--- src/rtl/pc_sequencer_pkg.sv ---
// Shared types and constants for the fetch-stage program counter sequencer.
package pc_sequencer_pkg;

  typedef enum logic [1:0] {
    BOOT = 2'd0,
    RUN  = 2'd1,
    HALT = 2'd2
  } state_t;

  localparam logic [31:0] INSTR_BYTES          = 32'd4;
  localparam logic [31:0] DEFAULT_RESET_VECTOR = 32'h0000_0000;

endpackage

--- src/rtl/pc_incr.sv ---
// Combinational one-instruction increment, modulo 2^32.
module pc_incr
  import pc_sequencer_pkg::*;
(
  input  logic [31:0] a,
  output logic [31:0] y
);

  assign y = a + INSTR_BYTES;

endmodule

--- src/rtl/pc_sequencer.sv ---
// Program counter owner for the fetch stage: selects sequential, branch,
// jump, stall or halt next-PC and qualifies the instruction fetch.
module pc_sequencer
  import pc_sequencer_pkg::*;
#(
  parameter logic [31:0] RESET_VECTOR = DEFAULT_RESET_VECTOR,
  parameter int          OFF_W        = 22
) (
  input  logic             clk,
  input  logic             rst,
  input  logic             stall,
  input  logic             br_taken,
  input  logic [31:0]      br_base,
  input  logic [OFF_W-1:0] br_offset,
  input  logic             jmp_en,
  input  logic [31:0]      jmp_target,
  input  logic             halt,
  output logic [31:0]      pc,
  output logic [31:0]      pc_plus4,
  output logic             fetch_valid,
  output logic             flush,
  output logic             misalign,
  output logic [31:0]      fetch_count
);

  state_t      state;
  logic [31:0] br_link;
  logic [31:0] br_disp;
  logic [31:0] br_target;

  pc_incr u_seq_incr (
    .a (pc),
    .y (pc_plus4)
  );

  pc_incr u_br_incr (
    .a (br_base),
    .y (br_link)
  );

  // Word offset sign-extended and scaled to bytes.
  assign br_disp   = {{(32-OFF_W-2){br_offset[OFF_W-1]}}, br_offset, 2'b00};
  assign br_target = br_link + br_disp;

  assign fetch_valid = (state == RUN) && !stall;

  always_ff @(posedge clk) begin
    if (rst) begin
      state       <= BOOT;
      pc          <= RESET_VECTOR;
      flush       <= 1'b0;
      misalign    <= 1'b0;
      fetch_count <= '0;
    end else begin
      flush <= 1'b0;
      if (fetch_valid) begin
        fetch_count <= fetch_count + 32'd1;
      end
      case (state)
        BOOT: begin
          state <= RUN;
        end
        RUN: begin
          // Redirects are downstream of the stall point, so they beat stall.
          if (halt) begin
            state <= HALT;
          end else if (jmp_en) begin
            pc    <= {jmp_target[31:2], 2'b00};
            flush <= 1'b1;
            if (jmp_target[1:0] != 2'b00) begin
              misalign <= 1'b1;
            end
          end else if (br_taken) begin
            pc    <= br_target;
            flush <= 1'b1;
          end else if (!stall) begin
            pc <= pc_plus4;
          end
        end
        HALT: begin
          state <= HALT;
        end
        default: begin
          state <= BOOT;
        end
      endcase
    end
  end

endmodule

--- config.mk ---
export PLATFORM = asap7
export DESIGN_NAME = pc_sequencer
export DESIGN_NICKNAME = d
export VERILOG_FILES = /design/src/rtl/pc_sequencer_pkg.sv /design/src/rtl/pc_incr.sv /design/src/rtl/pc_sequencer.sv
export SDC_FILE = /design/constraint.sdc
export NUM_CORES = 1
export LEC_CHECK = 0
export ABC_AREA = 1
export BUFFER_PORTS_ARGS = -buffer_cell BUFx2_ASAP7_75t_R
export CAP_MARGIN = 40
export CELL_PAD_IN_SITES_DETAIL_PLACEMENT = 0
export CELL_PAD_IN_SITES_GLOBAL_PLACEMENT = 1
export CORE_MARGIN = 1
export CORE_UTILIZATION = 43
export CORNER = BC
export CTS_CLUSTER_SIZE = 10
export DETAILED_ROUTE_END_ITERATION = 10
export PLACE_DENSITY_LB_ADDON = 0.1
export SLEW_MARGIN = 20
export SYNTH_ARGS = -nofsm -noshare
export SYNTH_HDL_FRONTEND = slang
export SYNTH_SLANG_ARGS = --single-unit
--- constraint.sdc ---
# times in ps, capacitances in fF
create_clock -name clk -period 260 [get_ports clk]
set_input_delay 26 -clock clk [delete_from_list [all_inputs] [get_ports clk]]
set_output_delay 26 -clock clk [all_outputs]
set_load 1 [all_outputs]
==> metrics.txt, run 1 <==
compound-cell area share of the yosys netlist 0.283; PD cells approximately 9800 nW/um^2; crit path time final 279 ps; status finished, violations left; Post-Syn Area 110 um^2; Die Span X 18.0 um; slowest CP cell DFFHQNx1; synthesis-stage register bit count 68; crit path max fanout 5; Leak approximately 0.087 uW; sequential share of the synthesized area 0.180; synth unique cells 43; Detail Placement HPWL roughly 2200 um; top cells by area, synth DFFHQNx1 (18%), XOR2x2 (11%), AOI21x1 (9.7%); global-route wire length before repair 4110 um; Clock Latency Late Sink between 40 and 50 ps; cell type with the largest total area after synthesis DFFHQNx1; Finished Core Util 0.514; Multi-input gate area between 80 and 90 um^2; Via-to-Cell Ratio 6.50; failing checks negative setup slack; fill count 1623; Min Hold Slack 2.24 ps; full die area 325 um^2; clock buffer depth 2; FP Rows 59; worst-margin pin slew 120 ps; startpoint types flop; Post-Syn Area per Cell ~0.11 um^2; final setup violating endpoints 14; DRT Pass-1 Iters 2; max-slew violation count 0; peak supply drop about 4.2 mV; data required time of the critical path ~230 ps; area delta synth->final 18.6%; Final Net Count 1309; most instantiated cells after synthesis INVx1 (157), NOR2x1 (98), NAND2x1 (96); Diodes inserted 0; initial core utilization 0.434; Adder-Cell Fraction of Synth Area 0.00304; async set or reset register ratio after synthesis 0; Peak Freq between 3 and 4 GHz; fraction of layout cells with a size suffix above 1 0.407; Die Span Y ~18 um; Sequential cell area 19.8 um^2; Detail Route Antenna Nets 0; Syn Nets between 1000 and 1500; Post-Route WL 2610 um; CP Class reg2out; Clock Pin Slew Worst Setup and Hold Paths 18 ps; Routed WL per cell 1.95 um; Crit path arrival time 253 ps; Largest stage delay, worst path 43 ps; Num CTS Buffers 9; setup ws final -19.4 ps; unrepaired setup endpoints after global routing true; Sum Neg Setup Slack -145 ps; non-filler instance count after layout 1338; crit-path cells NOR2x1 -> NAND2x2 -> NOR3x2 -> NAND3x2 -> NOR2x2 -> AND2x4 -> NAND2x2 -> NOR2x1 -> XOR2x2 -> BUFx3; H-tree levels 3; share of the synthesized area in the top cell type 0.180; Final Power 1290 uW; cell with the most instances after synthesis INVx1; Core Area 255 um^2; IO Port Bufs 190; Rel. slew slack 0.626; number of I/O pins 191; maxcap violations 0; post-route clock period utilization 1.07; worst hold-check path type in2reg; area share of and/or/nand/nor cells after synthesis 0.303; largest net degree at the start of global routing 45; DR iter-0 viols 78; Worst Skew 3.16 ps; CTS sink count between 60 and 70; Root Buffer BUFx4; DR vias 8695; Final Wtd Congestion roughly 0.54; largest family of logic cells by synthesized area simple AND/OR/NAND/NOR gates; CTS tree done; GRT Util Overall 0.0976; Placed Cells 1291; main flop type after synthesis DFFHQNx1; synth warn 1; final hold vios 0; post-route DRC violation count 0; delay-heaviest family, CP simple AND/OR/NAND/NOR gates; xor/xnor share of the synthesized area 0.139; Mapped Cells 995; Worst Path Buf+Inv 1; Setup crit end kind output port; vias in the first global route roughly 8500; grt total ovfl 0
[per-stage QoR]
step | cell area, um^2 | setup slack, ps
3_3_place_gp | 127 | 5.72
3_5_place_dp | 127 | 1.25
5_1_grt | 131 | -32.1
6_report | 131 | -19.4
2_1_floorplan | 110 | 15.2
4_1_cts | 130 | -27.6
[logic make-up (layout without fill, tap and decap cells)]
family | count (synthesis) | count (layout)
buffers and inverters | 198 | 423
flip-flops | 68 | 68
adder cells (fa/ha/maj) | 2 | 2
AO/OA/AOI/OAI | 285 | 285
AND/OR/NAND/NOR | 347 | 347
XOR/XNOR | 95 | 95
[sequential cells by signal (all words and copies together), names as in the netlist]
signal       cells
fetch_count     32
flush            1
pc              32
state            2
misalign         1
[placed cells by master (no fill, tap or decap), types with 2 or more instances in the layout]
cell type / count
BUFx3: 58
NAND2x1: 95
NAND3x2: 2
AND3x1: 37
OR2x2: 5
NOR3x1: 5
AND4x1: 7
AND2x4: 4
AND2x2: 56
NOR2x2: 7
OA21x2: 43
AO221x1: 4
NAND3x1: 10
NAND2x2: 9
NOR2x1: 98
XOR2x1: 4
INVx1: 155
INVx3: 6
AOI221x1: 4
AND5x1: 3
XNOR2x2: 14
OR4x1: 4
XOR2x2: 77
OR3x1: 2
BUFx4: 9
INVx2: 12
AOI21x1: 92
AO32x1: 2
BUFx2: 181
OAI21x1: 65
INVx5: 2
DFFHQNx1: 68
OA211x2: 7
AO21x1: 66
[worst min-delay path: stages]
cell     delay [ps]
BUFx2            11
INVx1             7
OAI21x1          10
NOR2x1            7
[report_power, final]
group	internal (uW)	switching, uW	total, uW
registers	415	14.0	430
clock network	97.0	157	254
logic	275	331	606
total	787	502	1290
[layout make-up]
class,instances,share of cell area
inverter,169,0.0582
timing repair buffer,239,0.139
sequential,68,0.151
clock buffer,9,0.00701
multi-input combinational,729,0.614
tap,118,0.0263
clock inverter,6,0.00378
[path summary, 6_finish.rpt]
path / from / endpoint / slack, ps / cells after the start
hold / removal: halt / state[0] / 2 / 4
setup / recovery: pc[4] / pc_plus4[25] / -19 / 10
setup reg to reg: pc[4] / pc[21] / 18 / 12
hold reg to reg: fetch_count[3] / fetch_count[3] / 44 / 2
[routing by layer]
layer	routed length, um	GRT usage	vias up
M1	-	-	3627
M2	978	0.209	4566
M3	1350	0.216	373
M4	166	0.0200	129
M5	114	0.0269	0
M6	0	0	0
M7	0	0	-
[what timing repair did]
action	4_1_cts	5_1_grt
setup buffers	20	7
endpoints found under the setup margin	15	16
endpoints found under the hold margin	6	0
gates resized for setup	17	1
pin swaps	17	16
hold buffers	6	0
(Power assumes the default switching activity.)
==> inputs of run 2 (changes only) <==
Settings changed: BUFFER_PORTS_ARGS -buffer_cell BUFx2_ASAP7_75t_R to default, CORE_UTILIZATION 43 to 49, DONT_BUFFER_PORTS from default to 1.
==> run 2 against run 1 <==
- clock skew grew 0.15 ps
- the flow still finishes with violations (negative setup slack)
- combinational power shrank 11%
- register-to-register slack worse by 6 ps
- worst setup slack improved by 8.9 ps
- final cell count shrank 13%
- largest cell class unchanged
- first-iteration DRC count increased by 29%
- power rose by 6.5%
- sequential share of layout area rose by 1.5 points
- clock-buffer cell count up 7
==> metrics.txt, run 2 (synthesized netlist as in run 1, its figures left out) <==
status finished, violations left (unchanged); failing checks negative setup slack (unchanged); registers with the most flip-flops fetch_count (32), pc (32), state (2) (unchanged); Setup crit end kind output port (unchanged); Post-Route WL 2520 um (was 2610 um); FF-to-FF Start pc[4] (unchanged); Diodes inserted 0 (unchanged); DRT Pass-1 Iters 4 (was 2); IO Port Bufs 0 (was 190); FP Rows 55 (was 59); Final Net Count 1141 (was 1309); Final Power 1370 uW (was 1290 uW); DR vias 8051 (was 8695); Final Cell Area 119 um^2 (was 131 um^2); Hold Crit Start jmp_target[9] (was halt); max-slew violation count 0 (unchanged); post-route DRC violation count 0 (unchanged); internal power 903 uW (was 787 uW); unrepaired setup endpoints after global routing true (unchanged); fraction of layout cells with a size suffix above 1 0.314 (was 0.407); clock power share 0.296 (was 0.197); Root Buffer BUFx4 (unchanged); DR iter-0 viols 101 (was 78); area delta synth->final 8.08% (was 18.6%); WHS Path Cells 4 (unchanged); most frequent cells in the layout INVx1 (154), NOR2x1 (97), NAND2x1 (95), AOI21x1 (92), XOR2x2 (77) (was BUFx2 (181), INVx1 (155), NOR2x1 (98), NAND2x1 (95), AOI21x1 (92)); Die Span Y 17.0 um (was 18.0 um); H-tree levels 3 (unchanged); startpoint types flop (unchanged); post-route clock period utilization 1.04 (was 1.07); setup ws final -10.6 ps (was -19.4 ps); Worst Hold End pc[9] (was state[0]); number of I/O pins 191 (unchanged); Logic pwr share 0.391 (was 0.470); GRT Util Overall 0.106 (was 0.0976); Leak 0.0783 uW (was 0.0868 uW); R2R setup slack 12 ps (was 18 ps); Detail Placement HPWL 2120 um (was 2250 um); PD cells 11500 nW/um^2 (was 9840 nW/um^2); Core Area 222 um^2 (was 255 um^2); Worst Skew 3.31 ps (was 3.16 ps); CP Class reg2out (unchanged); sw frac 0.342 (was 0.389); Rel. slew slack 0.640 (was 0.626); full die area 289 um^2 (was 325 um^2); vias in the first global route 7813 (was 8523); maxcap violations 0 (unchanged); largest net degree at the start of global routing 45 (unchanged); initial core utilization 0.497 (was 0.434); crit path time final 271 ps (was 279 ps); Via-to-Cell Ratio 6.92 (was 6.50); Detail Route Antenna Nets 0 (unchanged); Crit path arrival time 245 ps (was 253 ps); Sum Neg Setup Slack -28.4 ps (was -145 ps); R2R Path End pc[28] (was pc[21]); switching pwr 470 uW (was 502 uW); clock buffer depth 2 (unchanged); most common cell after layout, fill and taps aside INVx1 (was BUFx2); Final Wtd Congestion 0.580 (was 0.538); global-route wire length before repair 3910 um (was 4110 um); Num CTS Buffers 9 (unchanged); final setup violating endpoints 8 (was 14); Setup WS pre-CTS 6.96 ps (was 1.25 ps); worst-margin pin slew 115 ps (was 120 ps); Clock Latency Late Sink 47 ps (about the same); peak supply drop 4.26 mV (was 4.16 mV); final hold vios 0 (unchanged); crit path max fanout 5 (unchanged); Clock Pin Slew Worst Setup and Hold Paths 19 ps (was 18 ps); Die Span X 17.0 um (was 18.0 um); Area after DPL 112 um^2 (was 127 um^2); data required time of the critical path 234 ps (about the same); worst hold-check path type in2reg (unchanged); CTS tree done (unchanged); part of the power in registers 0.313 (was 0.333); Peak Freq 3.70 GHz (was 3.58 GHz); grt total ovfl 0 (unchanged); CTS sink count 68 (unchanged); Reg2Reg Depth 14 (was 12); Routed WL per cell 2.17 um (was 1.95 um)
-- run 2: changes by cell type in the layout (fill, tap and decap cells not counted), sizes merged --
cell  previous run  this run
BUF            248        87
INV            175       169
-- run 2: area by class of cell --
| cell class | count | area, um^2 |
|---|---|---|
| Clock buffer | 16 | 2.52 |
| Inverter | 169 | 7.64 |
| Tap cell | 110 | 3.21 |
| Multi-Input combinational cell | 729 | 80.5 |
| Fill cell | 1345 | 103 |
| Timing Repair Buffer | 71 | 5.69 |
| Sequential cell | 68 | 19.8 |
-- run 2: worst max path at each step --
stage                     startpoint            to  slack, ps  cells after the start
after global routing           pc[4]  pc_plus4[25]        -20                      9
final                          pc[4]  pc_plus4[25]        -11                      9
after global placement    br_base[3]        pc[25]          9                     15
after floorplan           br_base[3]        pc[29]         15                     15
after detailed placement  br_base[3]        pc[25]          7                     15
after CTS                      pc[5]  pc_plus4[25]        -16                      9
-- run 2: timing repair --
item,CTS,global route
hold endpoints to repair,39,2
setup endpoints to repair,13,14
setup buffers,14,5
hold buffers,38,2
pin swaps,13,9
resized for setup,3,2
-- run 2: power groups by stage --
stage	registers, uW	logic, uW	clock network [uW]
global route	430	562	421
finish	430	537	406
CTS	430	538	408
floorplan	444	476	0
global placement	445	512	0
detailed placement	445	512	0
-- run 2: metal layers --
layer	part of all wire	global-route usage	vias up	routed length, um
M2	0.35	0.218	4246	892
M5	0.055	0.0305	2	139
M1	-	-	3294	-
M7	0	0	-	0
M6	0	0	0	0
M4	0.095	0.0377	133	239
M3	0.50	0.229	376	1250
-- run 2: through the flow --
stage	util	hold WS, ps	std cells
floorplan	-	30.9	995
global placement	0.505	23.9	1088
detailed placement	0.505	24.3	1088
CTS	0.534	0.205	1156
global route	0.537	0.230	1163
finish	0.537	2.44	1163
-- run 2: worst max-delay path, cell delays in order (launching register included) --
cell	delay [ps]
DFFHQNx1	43
NOR2x1	17
NAND2x2	16
NOR3x2	14
NAND3x2	15
NOR2x2	18
AND2x4	23
NAND2x2	9
NOR2x1	10
XOR2x2	29
==> inputs of run 3 (changes only) <==
Settings changed: ABC_AREA 1 to default.
==> run 3 against run 2 <==
- the flow still finishes with violations (negative setup slack)
- die area fell by 11%
- power fell by 6.5%
- synthesized area fell by 13%
- register-to-register slack got worse by 37 ps
- clock-buffer cell count fell by 4
- synthesized cell count fell by 19%
- non-clock buffer count rose by 44
- combinational power fell by 6.7%
- clock power fell by 13%
- largest power group unchanged
==> metrics.txt, run 3 <==
Core Area 193 um^2 (was 222 um^2); post-route clock period utilization 1.25 (was 1.04); largest net degree at the start of global routing 57 (was 45); synthesis-stage register bit count 68 (unchanged); failing checks negative setup slack (unchanged); cell with the most instances after synthesis INVx1 (unchanged); slowest CP cell DFFHQNx2 (was DFFHQNx1); Die Span Y 16.0 um (was 17.0 um); crit path time final 324 ps (was 271 ps); Detail Placement HPWL 1910 um (was 2120 um); share of the synthesized area in the top cell type 0.206 (was 0.180); DR iter-0 viols 130 (was 101); WHS Path Cells 3 (was 4); number of I/O pins 191 (unchanged); setup ws final -64.0 ps (was -10.6 ps); FP Rows 51 (was 55); Sum Neg Setup Slack -856 ps (was -28.4 ps); final hold vios 0 (unchanged); Area after DPL 104 um^2 (was 112 um^2); Diodes inserted 0 (unchanged); Leak 0.0820 uW (was 0.0783 uW); unrepaired setup endpoints after global routing true (unchanged); post-route DRC violation count 0 (unchanged); most frequent cells in the layout INVx1 (96), XNOR2x2 (89), BUFx3 (88), AND2x2 (70), DFFHQNx1 (67) (was INVx1 (154), NOR2x1 (97), NAND2x1 (95), AOI21x1 (92), XOR2x2 (77)); Hold Crit Start jmp_target[24] (was jmp_target[9]); global-route wire length before repair 3660 um (was 3910 um); startpoint types flop (unchanged); Reg2Reg Depth 9 (was 14); Peak Freq 3.09 GHz (was 3.70 GHz); IO Port Bufs 0 (unchanged); main flop type after synthesis DFFHQNx1 (unchanged); Mapped Cells 807 (was 995); GRT Util Overall 0.109 (was 0.106); internal power 901 uW (was 903 uW); Worst Hold End pc[24] (was pc[9]); most common cell after layout, fill and taps aside INVx1 (unchanged); Final Wtd Congestion 0.580 (about the same); R2R setup slack -26 ps (was 12 ps); PD cells 11700 nW/um^2 (was 11500 nW/um^2); Post-Syn Area per Cell 0.119 um^2 (was 0.111 um^2); Detail Route Antenna Nets 0 (unchanged); sequential share of the synthesized area 0.206 (was 0.180); Post-Syn Area 96.3 um^2 (was 110 um^2); area delta synth->final 13.8% (was 8.08%); Post-Route WL 2370 um (was 2520 um); registers with the most flip-flops fetch_count (32), pc (32), state (2) (unchanged); DRT Pass-1 Iters 4 (unchanged); Routed WL per cell 2.35 um (was 2.17 um); Via-to-Cell Ratio 7.60 (was 6.92); Largest stage delay, worst path 44 ps (was 43 ps); final setup violating endpoints 38 (was 8); switching pwr 383 uW (was 470 uW); initial core utilization 0.500 (was 0.497); fraction of layout cells with a size suffix above 1 0.488 (was 0.314); cell type with the largest total area after synthesis DFFHQNx1 (unchanged); status finished, violations left (unchanged); worst hold-check path type in2reg (unchanged); CTS tree done (unchanged); async set or reset register ratio after synthesis 0 (unchanged); Finished Core Util 0.569 (was 0.537); R2R Path End pc[29] (was pc[28]); CP Class reg2out (unchanged); most instantiated cells after synthesis INVx1 (96), XNOR2x2 (89), AND2x2 (73) (was INVx1 (157), NOR2x1 (98), NAND2x1 (96)); peak supply drop 3.68 mV (was 4.26 mV); data required time of the critical path 234 ps (about the same); H-tree levels 3 (unchanged); Rel. slew slack 0.644 (was 0.640); crit path max fanout 4 (was 5); maxcap violations 0 (unchanged); synth unique cells 39 (was 43); Worst Skew 3.49 ps (was 3.31 ps); crit-path cells OR5x1 -> OR5x1 -> OR4x1 -> OR4x1 -> OR4x1 -> XNOR2x2 -> BUFx3 (was NOR2x1 -> NAND2x2 -> NOR3x2 -> NAND3x2 -> NOR2x2 -> AND2x4 -> NAND2x2 -> NOR2x1 -> XOR2x2); Final Net Count 994 (was 1141); top cells by area, synth DFFHQNx1 (21%), XNOR2x2 (15%), AND2x2 (6.6%) (was DFFHQNx1 (18%), XOR2x2 (11%), AOI21x1 (9.7%)); Crit path arrival time 298 ps (was 245 ps); full die area 257 um^2 (was 289 um^2); Root Buffer BUFx4 (unchanged); part of the power in registers 0.333 (was 0.313); worst-margin pin slew 114 ps (was 115 ps); sw frac 0.298 (was 0.342); Syn Nets 900 (was 1088); grt total ovfl 0 (unchanged); FF-to-FF Start pc[2] (was pc[4]); Clock Latency Late Sink 47 ps (about the same); clock power share 0.277 (was 0.296); clock buffer depth 2 (unchanged); Clock Pin Slew Worst Setup and Hold Paths 19 ps (about the same); Num CTS Buffers 9 (unchanged); Die Span X 16.0 um (was 17.0 um); DR vias 7661 (was 8051); vias in the first global route 7376 (was 7813); synth warn 1 (unchanged); CP dominant cell by count OR4x1; Final Cell Area 110 um^2 (was 119 um^2); CTS sink count 68 (unchanged); Logic pwr share 0.391 (about the same); Setup crit end kind output port (unchanged); max-slew violation count 0 (unchanged)
[run 3: worst max-delay path by stage]
stage               cells after the start      startpoint              end  slack [ps]
floorplan                              10  fetch_count[2]  fetch_count[31]         -70
global placement                        9           pc[6]           pc[29]         -30
detailed placement                      9           pc[6]           pc[29]         -34
CTS                                     7           pc[2]     pc_plus4[31]         -65
global route                            7           pc[2]     pc_plus4[31]         -73
finish                                  7           pc[2]     pc_plus4[31]         -64
[run 3: cell families after synthesis]
kind of cell	share of synthesized area
and+or+nand+nor	0.270
AOI/OAI and AO/OA	0.241
buffers and inverters	0.0680
xor gates and xnor gates	0.197
DFF	0.206
adders and majority gates	0.0185
[run 3: repair_timing]
action,in CTS,in global routing
pin swaps,20,16
setup buffers,8,7
endpoints found under the hold margin,17,0
endpoints found under the setup margin,38,43
hold buffers,20,0
resized for setup,8,5
[run 3: layer usage]
metal,GRT usage,wire (um),up-vias
M5,0.0413,149,2
M3,0.221,1120,438
M6,0,0,0
M4,0.0411,227,151
M7,0,0,-
M1,-,-,2988
M2,0.225,865,4082
[run 3: final cells by class]
| cell class | instances | area, um^2 |
|---|---|---|
| flip-flops and latches | 68 | 19.8 |
| fillers | 1049 | 83.0 |
| multi-input cells | 611 | 70.2 |
| repair buffers | 115 | 10.2 |
| clock inverters | 4 | 0.321 |
| well taps | 102 | 2.97 |
| inverters | 96 | 4.20 |
| clock buffers | 12 | 1.87 |
[run 3: stage by stage]
stage | power [uW] | setup slack (ps) | cells | hold WS [ps]
floorplan | 864 | -70.3 | 807 | 39.0
global placement | 928 | -30.4 | 959 | 23.6
detailed placement | 931 | -34.2 | 959 | 23.5
CTS | 1290 | -65.5 | 1002 | 0.687
global route | 1320 | -73.0 | 1008 | 0.174
finish | 1280 | -64.0 | 1008 | 1.58
[run 3: worst max-delay path, delay by kind of cell (launching register included)]
family | cells | cell delay [ps]
XOR/XNOR | 1 | 23
buffers and inverters | 1 | 13
flip-flops | 1 | 44
AND/OR/NAND/NOR | 5 | 168
[run 3: power groups by stage]
stage,sequential (uW),clock (uW),combinational (uW)
final,427,355,501
after global routing,428,369,521
after CTS,427,358,502
after detailed placement,442,0,490
after global placement,442,0,486
after floorplan,445,0,418
